===== src/rtl/trdb_pkg.sv =====
// Shared trace-encoder types: packet format and subformat codes.
// Latency: n/a (types only).
// Backpressure: n/a.
package trdb_pkg;

  typedef enum logic [1:0] {
    F_OPT_EXT    = 2'd0,
    F_DIFF_DELTA = 2'd1,
    F_ADDR_ONLY  = 2'd2,
    F_SYNC       = 2'd3
  } format_e;

  typedef enum logic [1:0] {
    SF_START   = 2'd0,
    SF_TRAP    = 2'd1,
    SF_CONTEXT = 2'd2,
    SF_SUPPORT = 2'd3
  } subformat_e;

endpackage


===== src/rtl/trdb_packet_decoder.sv =====
// Reassembles length-prefixed byte stream into packets, recovering format/subformat.
// Latency: pkt_valid_o rises 1 cycle after the last payload byte; L+2 cycles per packet.
// Backpressure: byte_ready_o low while a packet waits for pkt_ready_i; pkt_* held stable.
//
// Ports:
//   clk_i, rst_i                         clock, synchronous active-high reset
//   byte_valid_i/byte_data_i/byte_ready_o input byte stream (header = length, then payload)
//   pkt_valid_o/pkt_ready_i               decoded packet handshake
//   pkt_format_o/pkt_subformat_o          payload[1:0], payload[3:2] (subformat only for F_SYNC)
//   pkt_length_o/pkt_payload_o            byte count and payload (byte k at [8k+:8])
//   err_len_o, err_format_o               1-cycle error pulses
module trdb_packet_decoder
  import trdb_pkg::*;
#(
  parameter int PAYLOAD_BYTES = 16,
  parameter int LEN_W         = $clog2(PAYLOAD_BYTES + 1)
) (
  input  logic                       clk_i,
  input  logic                       rst_i,
  input  logic                       byte_valid_i,
  input  logic [7:0]                 byte_data_i,
  output logic                       byte_ready_o,
  output logic                       pkt_valid_o,
  input  logic                       pkt_ready_i,
  output logic [1:0]                 pkt_format_o,
  output logic [1:0]                 pkt_subformat_o,
  output logic [LEN_W-1:0]           pkt_length_o,
  output logic [8*PAYLOAD_BYTES-1:0] pkt_payload_o,
  output logic                       err_len_o,
  output logic                       err_format_o
);

  typedef enum logic [1:0] {
    IDLE    = 2'd0,
    COLLECT = 2'd1,
    OUTPUT  = 2'd2,
    DROP    = 2'd3
  } state_e;

  localparam logic [7:0] MAX_LEN = 8'(PAYLOAD_BYTES);

  state_e                     state_q, state_d;
  logic [7:0]                 cnt_q, cnt_d;
  logic [7:0]                 len_q, len_d;
  logic [8*PAYLOAD_BYTES-1:0] payload_q, payload_d;
  logic                       err_len_q, err_len_d;
  logic                       err_format_q, err_format_d;

  logic    byte_fire;
  format_e fmt;

  assign byte_ready_o = (state_q != OUTPUT);
  assign byte_fire    = byte_valid_i && byte_ready_o;

  always_comb begin
    state_d      = state_q;
    cnt_d        = cnt_q;
    len_d        = len_q;
    payload_d    = payload_q;
    err_len_d    = 1'b0;
    err_format_d = 1'b0;
    case (state_q)
      IDLE: begin
        if (byte_fire) begin
          if (byte_data_i == 8'd0) begin
            err_len_d = 1'b1;
          end else if (byte_data_i > MAX_LEN) begin
            // Oversized packet: swallow its payload so the stream stays framed.
            err_len_d = 1'b1;
            cnt_d     = byte_data_i;
            state_d   = DROP;
          end else begin
            payload_d = '0;
            len_d     = byte_data_i;
            cnt_d     = 8'd0;
            state_d   = COLLECT;
          end
        end
      end
      COLLECT: begin
        if (byte_fire) begin
          for (int k = 0; k < PAYLOAD_BYTES; k++) begin
            if (cnt_q == k[7:0]) payload_d[8*k +: 8] = byte_data_i;
          end
          cnt_d = cnt_q + 8'd1;
          if (cnt_q == len_q - 8'd1) begin
            state_d = OUTPUT;
            // Evaluated on the completed payload so a 1-byte packet is covered.
            err_format_d = (payload_d[1:0] == F_OPT_EXT);
          end
        end
      end
      OUTPUT: begin
        if (pkt_ready_i) state_d = IDLE;
      end
      DROP: begin
        if (byte_fire) begin
          cnt_d = cnt_q - 8'd1;
          if (cnt_q == 8'd1) state_d = IDLE;
        end
      end
      default: state_d = IDLE;
    endcase
  end

  always_ff @(posedge clk_i) begin
    if (rst_i) begin
      state_q      <= IDLE;
      cnt_q        <= 8'd0;
      len_q        <= 8'd0;
      payload_q    <= '0;
      err_len_q    <= 1'b0;
      err_format_q <= 1'b0;
    end else begin
      state_q      <= state_d;
      cnt_q        <= cnt_d;
      len_q        <= len_d;
      payload_q    <= payload_d;
      err_len_q    <= err_len_d;
      err_format_q <= err_format_d;
    end
  end

  // Packet fields are gated by the registered state so they read 0 outside OUTPUT.
  assign pkt_valid_o     = (state_q == OUTPUT);
  assign fmt             = format_e'(payload_q[1:0]);
  assign pkt_format_o    = pkt_valid_o ? fmt : F_OPT_EXT;
  assign pkt_subformat_o = (pkt_valid_o && fmt == F_SYNC) ? payload_q[3:2] : SF_START;
  assign pkt_length_o    = pkt_valid_o ? len_q[LEN_W-1:0] : '0;
  assign pkt_payload_o   = pkt_valid_o ? payload_q : '0;
  assign err_len_o       = err_len_q;
  assign err_format_o    = err_format_q;

endmodule

===== config.mk =====
export PLATFORM = asap7
export DESIGN_NAME = trdb_packet_decoder
export DESIGN_NICKNAME = d
export VERILOG_FILES = /design/src/rtl/trdb_pkg.sv /design/src/rtl/trdb_packet_decoder.sv
export SDC_FILE = /design/constraint.sdc
export NUM_CORES = 1
export LEC_CHECK = 0
export ABC_AREA = 1
export ABC_CLOCK_PERIOD_IN_PS = 630
export BUFFER_PORTS_ARGS = -buffer_cell BUFx2_ASAP7_75t_R
export CORE_ASPECT_RATIO = 2
export CORE_MARGIN = 2
export CORE_UTILIZATION = 50
export CORNER = WC
export CTS_BUF_LIST = BUFx2_ASAP7_75t_R BUFx4_ASAP7_75t_R BUFx8_ASAP7_75t_R
export DETAILED_ROUTE_END_ITERATION = 16
export GPL_TIMING_DRIVEN = 1
export PLACE_DENSITY = 0.73
export SYNTH_ARGS = -nofsm -noshare
export SYNTH_HDL_FRONTEND = slang
export SYNTH_SLANG_ARGS = --single-unit

===== constraint.sdc =====
# times in ps, capacitances in fF
create_clock -name clk_i -period 630 [get_ports clk_i]
set_input_delay 63 -clock clk_i [delete_from_list [all_inputs] [get_ports clk_i]]
set_output_delay 63 -clock clk_i [all_outputs]
set_load 0.5 [all_outputs]

Word-level counts from Yosys, hierarchy flattened
Index checks and enable logic that the tools add are counted.
{"block": "totals", "elab_cells": 151, "rom_bits": 0, "mem_bits_rw": 0, "mem_count": 0, "latch_bits": 0, "reg_bits": 148}
{"block": "op_classes", "n_addsub": 3, "reduce_logical": 30, "multipliers": 0, "bitwise_logic": 6, "eq_ne": 45, "div_mod_pow": 0, "magnitude_cmp": 1, "shift": 0, "mux": 44}
{"cell": "$mux W128", "n": 5}
{"cell": "$pmux W128 S2", "n": 1}
{"cell": "$mux W8", "n": 23}
{"cell": "$reduce_and A6 Y1", "n": 16}
{"cell": "$eq A8 B4 Y1 const B", "n": 8}
{"cell": "$ne A2 B2 Y1 const B", "n": 24}
{"cell": "$eq A8 B3 Y1 const B", "n": 4}
{"cell": "$pmux W8 S3", "n": 1}
{"cell": "$mux W2", "n": 10}
{"cell": "$eq A8 B2 Y1 const B", "n": 2}
{"cell": "$logic_not A8 Y1", "n": 2}
{"cell": "$sub A8 B1 Y8 const B", "n": 2}
{"cell": "$reduce_and A5 Y1", "n": 2}
{"cell": "$add A8 B1 Y8 const B", "n": 1}
{"cell": "$eq A8 B1 Y1 const B", "n": 1}
{"cell": "$eq A8 B8 Y1", "n": 1}
{"cell": "$gt A8 B5 Y1 const B", "n": 1}
{"cell": "$pmux W2 S4", "n": 1}
{"cell": "$reduce_and A7 Y1", "n": 1}
{"cell": "$eq A2 B2 Y1 const B", "n": 3}
{"cell": "$not A1 Y1", "n": 6}
{"cell": "$mux W5", "n": 1}
{"cell": "$logic_not A2 Y1", "n": 2}
{"cell": "$reduce_and A4 Y1", "n": 1}
{"cell": "8 further kinds", "n": 10}

Longest topological paths before layout
Gate-level depths: netlist (run 1).
{"block": "logic_depth", "word_depth": 6, "mapped_depth": 12, "depth_no_buf": 11}

Worst setup path before layout (run 1)
Ideal clock, no wire load.
{"block": "synth_timing", "path_kind": "register to register", "startpoint": "register cnt_q[6]", "endpoint": "register payload_q[112]", "path_stages_with_launch": 10, "t_arrival_ps": 420.3, "slack_ps": 179.8, "required_ps": 600.1, "setup_ps": 29.9, "n_path_buf": 1, "path_cell_list": "DFFHQNx1 AND2x2 NAND3x1 INVx1 AND3x1 AND3x1 AND3x1 BUFx2 NAND2x1 AOI21x1"}
{"block": "synth_via", "elab_chain_len": 3}
{"element": "from (decl)", "line_no": "trdb_packet_decoder.sv:43", "text": "logic [7:0] cnt_q, cnt_d;"}
{"element": "from (signal assigned)", "line_no": "trdb_packet_decoder.sv:116", "text": "cnt_q <= cnt_d;"}
{"element": "$eq A8 B4 Y1", "line_no": "trdb_packet_decoder.sv:83", "text": "if (cnt_q == k[7:0]) payload_d[8*k +: 8] = byte_data_i;"}
{"element": "$ne A2 B2 Y1 (no line)"}
{"element": "$reduce_and A6 Y1 (no line)"}
{"element": "to (signal assigned)", "line_no": "trdb_packet_decoder.sv:118", "text": "payload_q <= payload_d;"}
{"element": "to (decl)", "line_no": "trdb_packet_decoder.sv:45", "text": "logic [8*PAYLOAD_BYTES-1:0] payload_q, payload_d;"}
Every way passes these cells.
A chain may end at the register's enable or synchronous reset.

Worst setup path after layout (run 1)
{"block": "layout_timing", "startpoint": "register state_q[1]", "endpoint": "output pkt_subformat_o[1]"}
{"block": "layout_via", "elab_chain_len": 3}
{"element": "from (decl)", "line_no": "trdb_packet_decoder.sv:42", "text": "state_e state_q, state_d;"}
{"element": "from (signal assigned)", "line_no": "trdb_packet_decoder.sv:115", "text": "state_q <= state_d;"}
{"element": "$eq A2 B2 Y1", "line_no": "trdb_packet_decoder.sv:125", "text": "assign pkt_valid_o = (state_q == OUTPUT);"}
{"element": "$logic_and A1 B1 Y1", "line_no": "trdb_packet_decoder.sv:128", "text": "assign pkt_subformat_o = (pkt_valid_o && fmt == F_SYNC) ? payload_q[3:2] : SF_START;"}
{"element": "$mux W2", "line_no": "trdb_packet_decoder.sv:128"}
{"element": "to (decl)", "line_no": "trdb_packet_decoder.sv:26", "text": "output logic [1:0] pkt_subformat_o,"}
Every way passes these cells.

==> results of run 1 <==
[logic make-up after synthesis]
group | after synthesis | share of synthesized area (%)
xor gates and xnor gates | 7 | 0.882
DFF | 148 | 33.9
and+or+nand+nor | 372 | 26.6
AOI/OAI and AO/OA | 324 | 27.4
buffers and inverters | 245 | 11.2
[area by class of cell]
cell class,count,area share [%]
clock buffers,19,2.26
clock inverters,13,0.717
inverters,161,5.07
multi-input cells,703,49.1
flip-flops and latches,148,30.3
well taps,164,3.36
repair buffers,174,9.21
[per-layer routing]
layer	vias to the layer above	GRT usage, %
M1	3780	-
M4	100	2.76
M2	5178	18.7
M6	0	0
M5	0	2.50
M3	501	20.1
M7	-	0
[flip-flops by register name, indices dropped and copies added (netlist names)]
| register | cells |
|---|---|
| payload_q | 128 |
| cnt_q | 8 |
| len_q | 8 |
| state_q | 2 |
| err_format_o | 1 |
| err_len_o | 1 |
[where the power goes]
part / leakage, nW / internal, mW / switching [mW]
registers: 379 / 0.234 / 0.0117
clock network: 75.9 / 0.0835 / 0.0858
logic: 1590 / 0.0443 / 0.0957
[worst max-delay path by stage]
stage | depth (start not counted) | to
5_1_grt | 5 | pkt_subformat_o[1]
2_1_floorplan | 9 | payload_q[112]$_SDFFE_PP0P_
6_report | 5 | pkt_subformat_o[1]
3_3_place_gp | 12 | cnt_q[7]$_SDFFE_PP0P_
4_1_cts | 5 | pkt_subformat_o[1]
3_5_place_dp | 12 | cnt_q[7]$_SDFFE_PP0P_
[synthesized netlist by cell type, types with 4 or more instances]
cell type | instances | area (um^2)
AND2x2 | 71 | 6.21
AO21x1 | 24 | 2.10
BUFx3 | 9 | 0.787
NOR2x1 | 63 | 5.51
BUFx6f | 5 | 0.729
DFFHQNx1 | 148 | 43.2
OAI21x1 | 46 | 5.37
INVx2 | 4 | 0.233
INVx1 | 156 | 6.82
NAND2x1 | 59 | 5.16
AND3x1 | 148 | 12.9
OA21x2 | 158 | 16.1
NAND3x1 | 7 | 1.12
NAND2x2 | 6 | 0.875
AOI21x1 | 89 | 10.4
NOR3x1 | 5 | 0.802
OR3x1 | 9 | 0.787
XOR2x2 | 7 | 1.12
BUFx2 | 65 | 4.74
[worst max-delay path, stage by stage, from the launching register on]
cell	delay, ps
DFFHQNx1	137
INVx4	28
BUFx5	83
AND3x1	83
AND3x1	43
BUFx2	27
==> results_dict.tcl, run 1 <==
set metrics [dict create \
    wl_m3_um 1650 \
    avgSynthCellArea_um2 0.116 \
    max_slew.worst_pin.slew_ps 260 \
    cellLeakagePower_nw 2050 \
    cp-end-kind "primary output" \
    ys_seq_elements 148 \
    top_layer "M5" \
    syn_nets 1108 \
    fillers 1440 \
    postCtsSetupBuffers 0 \
    pin_count 153 \
    dieArea_um2 406 \
    drv_cap 0 \
    async_flop_share_pct 0 \
    wl_m2_um 1120 \
    htreeDepth 4 \
    min_to "err_len_o$_SDFF_PP0_" \
    wire_per_inst_um 2.26 \
    skew_ps 7.73 \
    period_minus_slack_ps 602 \
    clock-sinks 148 \
    antenna_left 0 \
    grt_pass1_wl_um 4680 \
    nets 1217 \
    fin_util_pct 57.5 \
    crit_arrival_ps 539 \
    setup_viol 0 \
    multi_input_area_um2 69.8 \
    fin_crit_sh_pct 95.5 \
    wl_m4_um 251 \
    clockBufferDepth 2 \
    final_hold_viol_count 0 \
    synthToLayoutAreaGrowth_pct 11.9 \
    fin_cells 1382 \
    holdPathStages 3 \
    relSlewSlack_pct 18.8 \
    gp_congestion 0.563 \
    synth_flop_cell "DFFHQNx1" \
    die_h_um 26.6 \
    first_pass_iters 4 \
    p_total_uw 557 \
    netlist_area_um2 127 \
    placedCellCount 1350 \
    cts_tree "built" \
    routed_via_density 6.92 \
    placed_area_um2 138 \
    grt_max_degree 109 \
    place_ws_ps 84.7 \
    fp.dieW_um 15.3 \
    path_class "reg -> out" \
    min_path_type "in -> reg" \
    rsz0062_at_grt "no" \
    path_clk_slew_ps 26 \
    rows 82 \
    status "finished clean" \
    cts_resized 0 \
    grt_pass1_vias 8509 \
    cts_buffers 17 \
    crit_fanout 86 \
    max_freq_mhz 1660 \
    crit_path_start "state_q[1]$_SDFFE_PP0P_" \
    layout_common_cells "166 x BUFx2, 158 x OA21x2, 154 x INVx1" \
    r2r-end "len_q[7]$_SDFFE_PP0P_" \
    final_common_cell "BUFx2" \
    dp_hpwl_um 2310 \
    reg2reg_slack_ps 70 \
    ff_latch_area_um2 43.2 \
    hold_buffers 0 \
    required_ps 567 \
    setup_slack_ps 28.3 \
    critPathLaunchType "flip-flop" \
    drv_slew 0 \
    peakVddDrop_v 0.00230 \
    p_per_area_nw_per_um2 3910 \
    num_antenna_cells 0 \
    grt_overflow 0 \
    vias 9559 \
    drc 0 \
    syn_inst 1096 \
    r2r_cells 6 \
    clockRootBuffer "BUFx8" \
    drt_iter0_drc 183 \
    numPortBuffers 152 \
    reg2reg_from "state_q[0]$_SDFFE_PP0P_" \
    start_util_pct 51.4 \
    track_usage_pct 9.14 \
    min_from "byte_valid_i" \
    tns_ps 0 \
    design_area_um2 142 \
    clk_latency_ps 94 \
    routed_wl_um 3120 \
    drive_gt1_share_pct 37.8 \
    ys_types 30 \
    synth_warnings 1 \
    ys_seq_area_share_pct 33.9 \
    core_um2 247 \
    whs_ps 23.0 \
]
(Power assumes the default switching activity.)
==> run 2, diff against run 1 <==
Settings changed: ABC_AREA 1 to default, TNS_END_PERCENT from default to 20.
==> results_dict.tcl, run 2 <==
set metrics [dict create \
    drive_gt1_share_pct 29.0 \
    wl_m3_um 1510 \
    period_minus_slack_ps 613 \
    yosysTopAreaCell "DFFHQNx1" \
    crit_fanout 21 \
    internal_power_uw 358 \
    cp_slowest_cell "DFFHQNx1" \
    peakVddDrop_v 0.00264 \
    wl_m2_um 991 \
    routed_wl_um 2830 \
    regMostFlops "payload_q" \
    syn_nets 946 \
    setup_viol 0 \
    crit_arrival_ps 550 \
    wire_per_inst_um 2.36 \
    hold_buffers 0 \
    min_from "byte_valid_i" \
    clockBufferDepth 2 \
    netlist_area_um2 119 \
    p_seq_share_pct 45.2 \
    core_um2 234 \
    drv_cap 0 \
    switching_share_pct 31.9 \
    grtUsagem2_pct 17.0 \
    required_ps 567 \
    dp_hpwl_um 2110 \
    netlist_top_cells_area "DFFHQNx1 36%, NOR2x1 11%, AOI21x1 9.7%" \
    synth_warnings 1 \
    reg_top3 "payload_q x128, cnt_q x8, len_q x8" \
    placedCellCount 1168 \
    path_cells "BUFx2 -> NAND2x1 -> BUFx6f -> BUFx3 -> NOR2x1 -> BUFx2" \
    track_usage_pct 8.67 \
    skew_ps 7.08 \
    first_pass_iters 4 \
    num_antenna_cells 0 \
    power.share.clock_pct 33.2 \
    vias 8440 \
    critPathLaunchType "flip-flop" \
    syn_inst 934 \
    grt_overflow 0 \
    combPwrFrac_pct 21.5 \
    antenna_left 0 \
    critPathMostFrequentCell "BUFx2" \
    ys_types 40 \
    p_sw_uw 169 \
    synth_most_common_cell "DFFHQNx1" \
    cp-end-kind "primary output" \
    min_path_type "in -> reg" \
    layout_common_cells "171 x BUFx2, 147 x DFFHQNx1, 145 x NOR2x1" \
    drt_iter0_drc 218 \
    start_util_pct 50.8 \
    grt.m4_usage_pct 3.05 \
    async_flop_share_pct 0 \
    numPortBuffers 152 \
    clk_latency_ps 93 \
    clockRootBuffer "BUFx8" \
    synthToLayoutAreaGrowth_pct 11.3 \
    avgSynthCellArea_um2 0.128 \
    rsz0062_at_grt "no" \
    die_h_um 25.8 \
    reg2reg_from "state_q[0]$_SDFFE_PP0P_" \
    clock-sinks 148 \
    worst-path-buf-inv 4 \
    crit_family "buffers and inverters" \
    wl_m4_um 229 \
    busiest_layer "M3" \
    max_freq_mhz 1630 \
    synth_flop_cell "DFFHQNx1" \
    grt_max_degree 68 \
    p_per_area_nw_per_um2 3990 \
    max_slew.worst_pin.slew_ps 235 \
    pin_count 153 \
    fin_cells 1200 \
    fin_crit_sh_pct 97.4 \
    htreeDepth 4 \
    ys_seq_elements 148 \
    synth_commonest_cells "148 x DFFHQNx1, 145 x NOR2x1, 130 x NAND2x1" \
    ys_seq_area_share_pct 36.2 \
    yosys.area.top_type_share_pct 36.2 \
    crit_path_start "state_q[0]$_SDFFE_PP0P_" \
    grt_pass1_wl_um 4300 \
    globalRoutem3Util_pct 19.2 \
    relSlewSlack_pct 26.6 \
    cts_tree "built" \
    path_clk_slew_ps 26 \
    nets 1039 \
    final_hold_viol_count 0 \
    drv_slew 0 \
    tns_ps 0 \
    cellLeakagePower_nw 1700 \
    final_common_cell "BUFx2" \
    routed_via_density 7.03 \
    gp_congestion 0.574 \
    path_class "reg -> out" \
    cts_buffers 17 \
    rows 80 \
    drc 0 \
    critPathMaxStageDelay_ps 106 \
    fin_util_pct 56.5 \
    dieArea_um2 385 \
    fp.dieW_um 14.9 \
    largest_reg_flops 128 \
    status "finished clean" \
    reg2reg_slack_ps 107 \
    fillers 1274 \
    grt_pass1_vias 7703 \
]
[run 2: cell types whose count changed after synthesis, sizes merged, moves of 68 or more]
cell	before	now
NOR2	64	145
INV	161	21
AND3	148	26
OR3	9	106
NAND2	65	133
OA21	158	11
[run 2: kinds of logic (layout without fill, tap and decap cells)]
family          count (synthesis)  count (layout)  share of synthesized area (%)
simple gates                  459             459                           34.6
compound gates                183             183                           18.3
flops                         148             148                           36.2
buf+inv                       129             235                           8.81
xor+xnor                       15              15                           2.02
[run 2: final cells by class]
| cell class | count | area, um^2 | area share [%] |
|---|---|---|---|
| Clock buffer | 19 | 3.22 | 2.43 |
| Clock inverter | 13 | 1.25 | 0.946 |
| Inverter | 21 | 0.933 | 0.704 |
| Multi-Input combinational cell | 657 | 65.4 | 49.4 |
| Timing Repair Buffer | 182 | 13.9 | 10.5 |
| Sequential cell | 148 | 43.2 | 32.6 |
| Tap cell | 160 | 4.67 | 3.52 |
[run 2: per-stage QoR]
stage / total power [mW] / hold WS, ps / worst slack (ps) / area, um^2
2_1_floorplan: 0.353 / 74.1 / 175 / 119
3_3_place_gp: 0.360 / 80.9 / 110 / 128
3_5_place_dp: 0.360 / 81.1 / 106 / 128
4_1_cts: 0.530 / 9.12 / 15.5 / 133
5_1_grt: 0.541 / 7.98 / 2.33 / 133
6_report: 0.529 / 14.8 / 16.6 / 133
[run 2: worst reg2reg max path: stages (launching register included)]
cell      delay [ps]
DFFHQNx1         106
INVx1             73
BUFx2             72
AND3x1           111
BUFx2             84
NAND2x1           24
AOI21x1           24
[run 2: path summary, 6_finish.rpt]
| path | endpoint | depth (start not counted) |
|---|---|---|
| worst min-delay path | err_format_o$_SDFF_PP0_ | 2 |
| worst min register to register | payload_q[4]$_SDFFE_PP0P_ | 1 |
| worst max-delay path | pkt_payload_o[22] | 6 |
| worst max register to register | payload_q[10]$_SDFFE_PP0P_ | 6 |
[run 2: power by group through the flow]
stage | Combinational (mW) | Clock, mW | Sequential, mW
6_report | 0.114 | 0.176 | 0.239
5_1_grt | 0.118 | 0.184 | 0.240
4_1_cts | 0.113 | 0.177 | 0.239
3_5_place_dp | 0.113 | 0 | 0.247
3_3_place_gp | 0.113 | 0 | 0.247
2_1_floorplan | 0.110 | 0 | 0.243
[run 2: per-layer routing]
metal | part of all wire [%] | up-vias
M5 | 3.6 | 0
M3 | 53 | 452
M7 | 0 | -
M2 | 35 | 4582
M1 | - | 3304
M6 | 0 | 0
M4 | 8.1 | 102
[run 2: timing repair]
action                                  in CTS  in global routing
endpoints found under the setup margin       0                 22
setup buffers                                0                  0
gates resized for setup                      0                  2
==> run 3, diff against run 2 <==
Settings changed: CTS_BUF_LIST BUFx2_ASAP7_75t_R BUFx4_ASAP7_75t_R BUFx8_ASAP7_75t_R to BUFx4_ASAP7_75t_R BUFx8_ASAP7_75t_R, PLACE_DENSITY 0.73 to 0.85.
==> results_dict.tcl, run 3 (synthesized netlist as in run 2, its figures left out) <==
set metrics [dict create \
    wire_per_inst_um 2.39 \
    routed_via_density 7.10 \
    clk_latency_ps 92 \
    die_h_um 25.8 \
    cts_tree "built" \
    first_pass_iters 4 \
    wl_m3_um 1520 \
    clock-sinks 148 \
    gp_congestion 0.568 \
    tns_ps 0 \
    cp-end-kind "primary output" \
    track_usage_pct 8.79 \
    dieArea_um2 385 \
    pin_count 153 \
    vias 8482 \
    max_freq_mhz 1660 \
    path_cells "BUFx2 -> NAND2x1 -> BUFx8 -> NOR2x1 -> BUFx2" \
    fin_util_pct 56.3 \
    core_um2 234 \
    clockRootBuffer "BUFx8" \
    dp_hpwl_um 2120 \
    numPortBuffers 152 \
    final_hold_viol_count 0 \
    htreeDepth 4 \
    synthToLayoutAreaGrowth_pct 10.9 \
    nets 1034 \
    antenna_left 0 \
    grt_pass1_wl_um 4380 \
    grt_overflow 0 \
    drv_cap 0 \
    fp.dieW_um 14.9 \
    min_path_type "in -> reg" \
    largest_reg_flops 128 \
    status "finished clean" \
    wl_m4_um 247 \
    relSlewSlack_pct 23.1 \
    path_clk_slew_ps 25 \
    rsz0062_at_grt "no" \
    drc 0 \
    period_minus_slack_ps 602 \
    cp_slowest_cell "DFFHQNx1" \
    drive_gt1_share_pct 28.5 \
    skew_ps 6.28 \
    path_class "reg -> out" \
    grt_max_degree 69 \
    holdPathStages 2 \
    regMostFlops "payload_q" \
    drt_iter0_drc 194 \
    fin_crit_sh_pct 95.6 \
    routed_wl_um 2850 \
    max_slew.worst_pin.slew_ps 246 \
    critPathMostFrequentCell "BUFx2" \
    final_common_cell "BUFx2" \
    setup_viol 0 \
    rows 80 \
    critPathLaunchType "flip-flop" \
    required_ps 567 \
    cts_buffers 17 \
    fillers 1252 \
    wl_m2_um 947 \
    num_antenna_cells 0 \
    clockBufferDepth 2 \
    r2r_cells 6 \
    reg_top3 "payload_q x128, cnt_q x8, len_q x8" \
    postCtsSetupBuffers 0 \
    start_util_pct 50.8 \
    peakVddDrop_v 0.00269 \
    hold_buffers 0 \
    layout_common_cells "169 x BUFx2, 148 x DFFHQNx1, 145 x NOR2x1" \
    cellLeakagePower_nw 1690 \
    critPathMaxStageDelay_ps 116 \
    drv_slew 0 \
    crit_arrival_ps 539 \
    grt_pass1_vias 8005 \
    p_per_area_nw_per_um2 3980 \
    crit_fanout 68 \
]
## run 3: changes by cell type in the layout (fill, tap and decap cells not counted), moves of 2 or more
| cell | before | now |
|---|---|---|
| BUFx8 | 18 | 20 |
| BUFx3 | 4 | 0 |
| BUFx2 | 171 | 169 |
| INVx6 | 4 | 1 |
## run 3: metrics by stage
| step | hold WS [ps] | total power [mW] | std cells | instance area, um^2 | worst slack, ps |
|---|---|---|---|---|---|
| 5_1_grt | 13.3 | 0.539 | 1194 | 132 | 5.70 |
| 4_1_cts | 16.2 | 0.526 | 1194 | 132 | 12.0 |
| 2_1_floorplan | 74.1 | 0.353 | 934 | 119 | 175 |
| 6_report | 18.6 | 0.526 | 1194 | 132 | 27.7 |
| 3_5_place_dp | 81.1 | 0.358 | 1163 | 128 | 84.1 |
| 3_3_place_gp | 80.7 | 0.357 | 1163 | 128 | 90.8 |
## run 3: routing by layer
metal	share of wire [%]	track usage (%)
M7	0	0
M3	53	19.4
M6	0	0
M2	33	17.1
M4	8.7	2.94
M5	4.7	3.09
## run 3: what timing repair did
action                                 CTS  global route
gates resized for setup                  0             2
endpoints found under the hold margin    0             0
setup endpoints to repair                0            36
## run 3: worst paths after layout
check / start / endpoint / slack, ps
hold / removal: byte_valid_i / err_format_o$_SDFF_PP0_ / 19
hold reg to reg: payload_q[16]$_SDFFE_PP0P_ / payload_q[16]$_SDFFE_PP0P_ / 81
setup reg to reg: state_q[1]$_SDFFE_PP0P_ / payload_q[95]$_SDFFE_PP0P_ / 78
setup / recovery: state_q[0]$_SDFFE_PP0P_ / pkt_payload_o[71] / 28
## run 3: worst max-delay path: cells and delay by family (launching register included)
family / cells / cell delay [ps]
buffers and inverters: 3 / 182
flip-flops: 1 / 116
AND/OR/NAND/NOR: 2 / 84
## run 3: cell type report
type / instances / area (um^2) / share of cell area [%]
inverter: 21 / 0.933 / 0.706
multi-input combinational: 657 / 65.4 / 49.6
sequential: 148 / 43.2 / 32.7
timing repair buffer: 177 / 13.5 / 10.2
tap: 160 / 4.67 / 3.53
clock buffer: 20 / 3.43 / 2.59
clock inverter: 11 / 0.962 / 0.729
## run 3: power by group
| group | internal (mW) | switching [mW] | total (mW) |
|---|---|---|---|
| clock | 0.0887 | 0.0854 | 0.174 |
| sequential | 0.230 | 0.00969 | 0.240 |
| combinational | 0.0418 | 0.0687 | 0.112 |
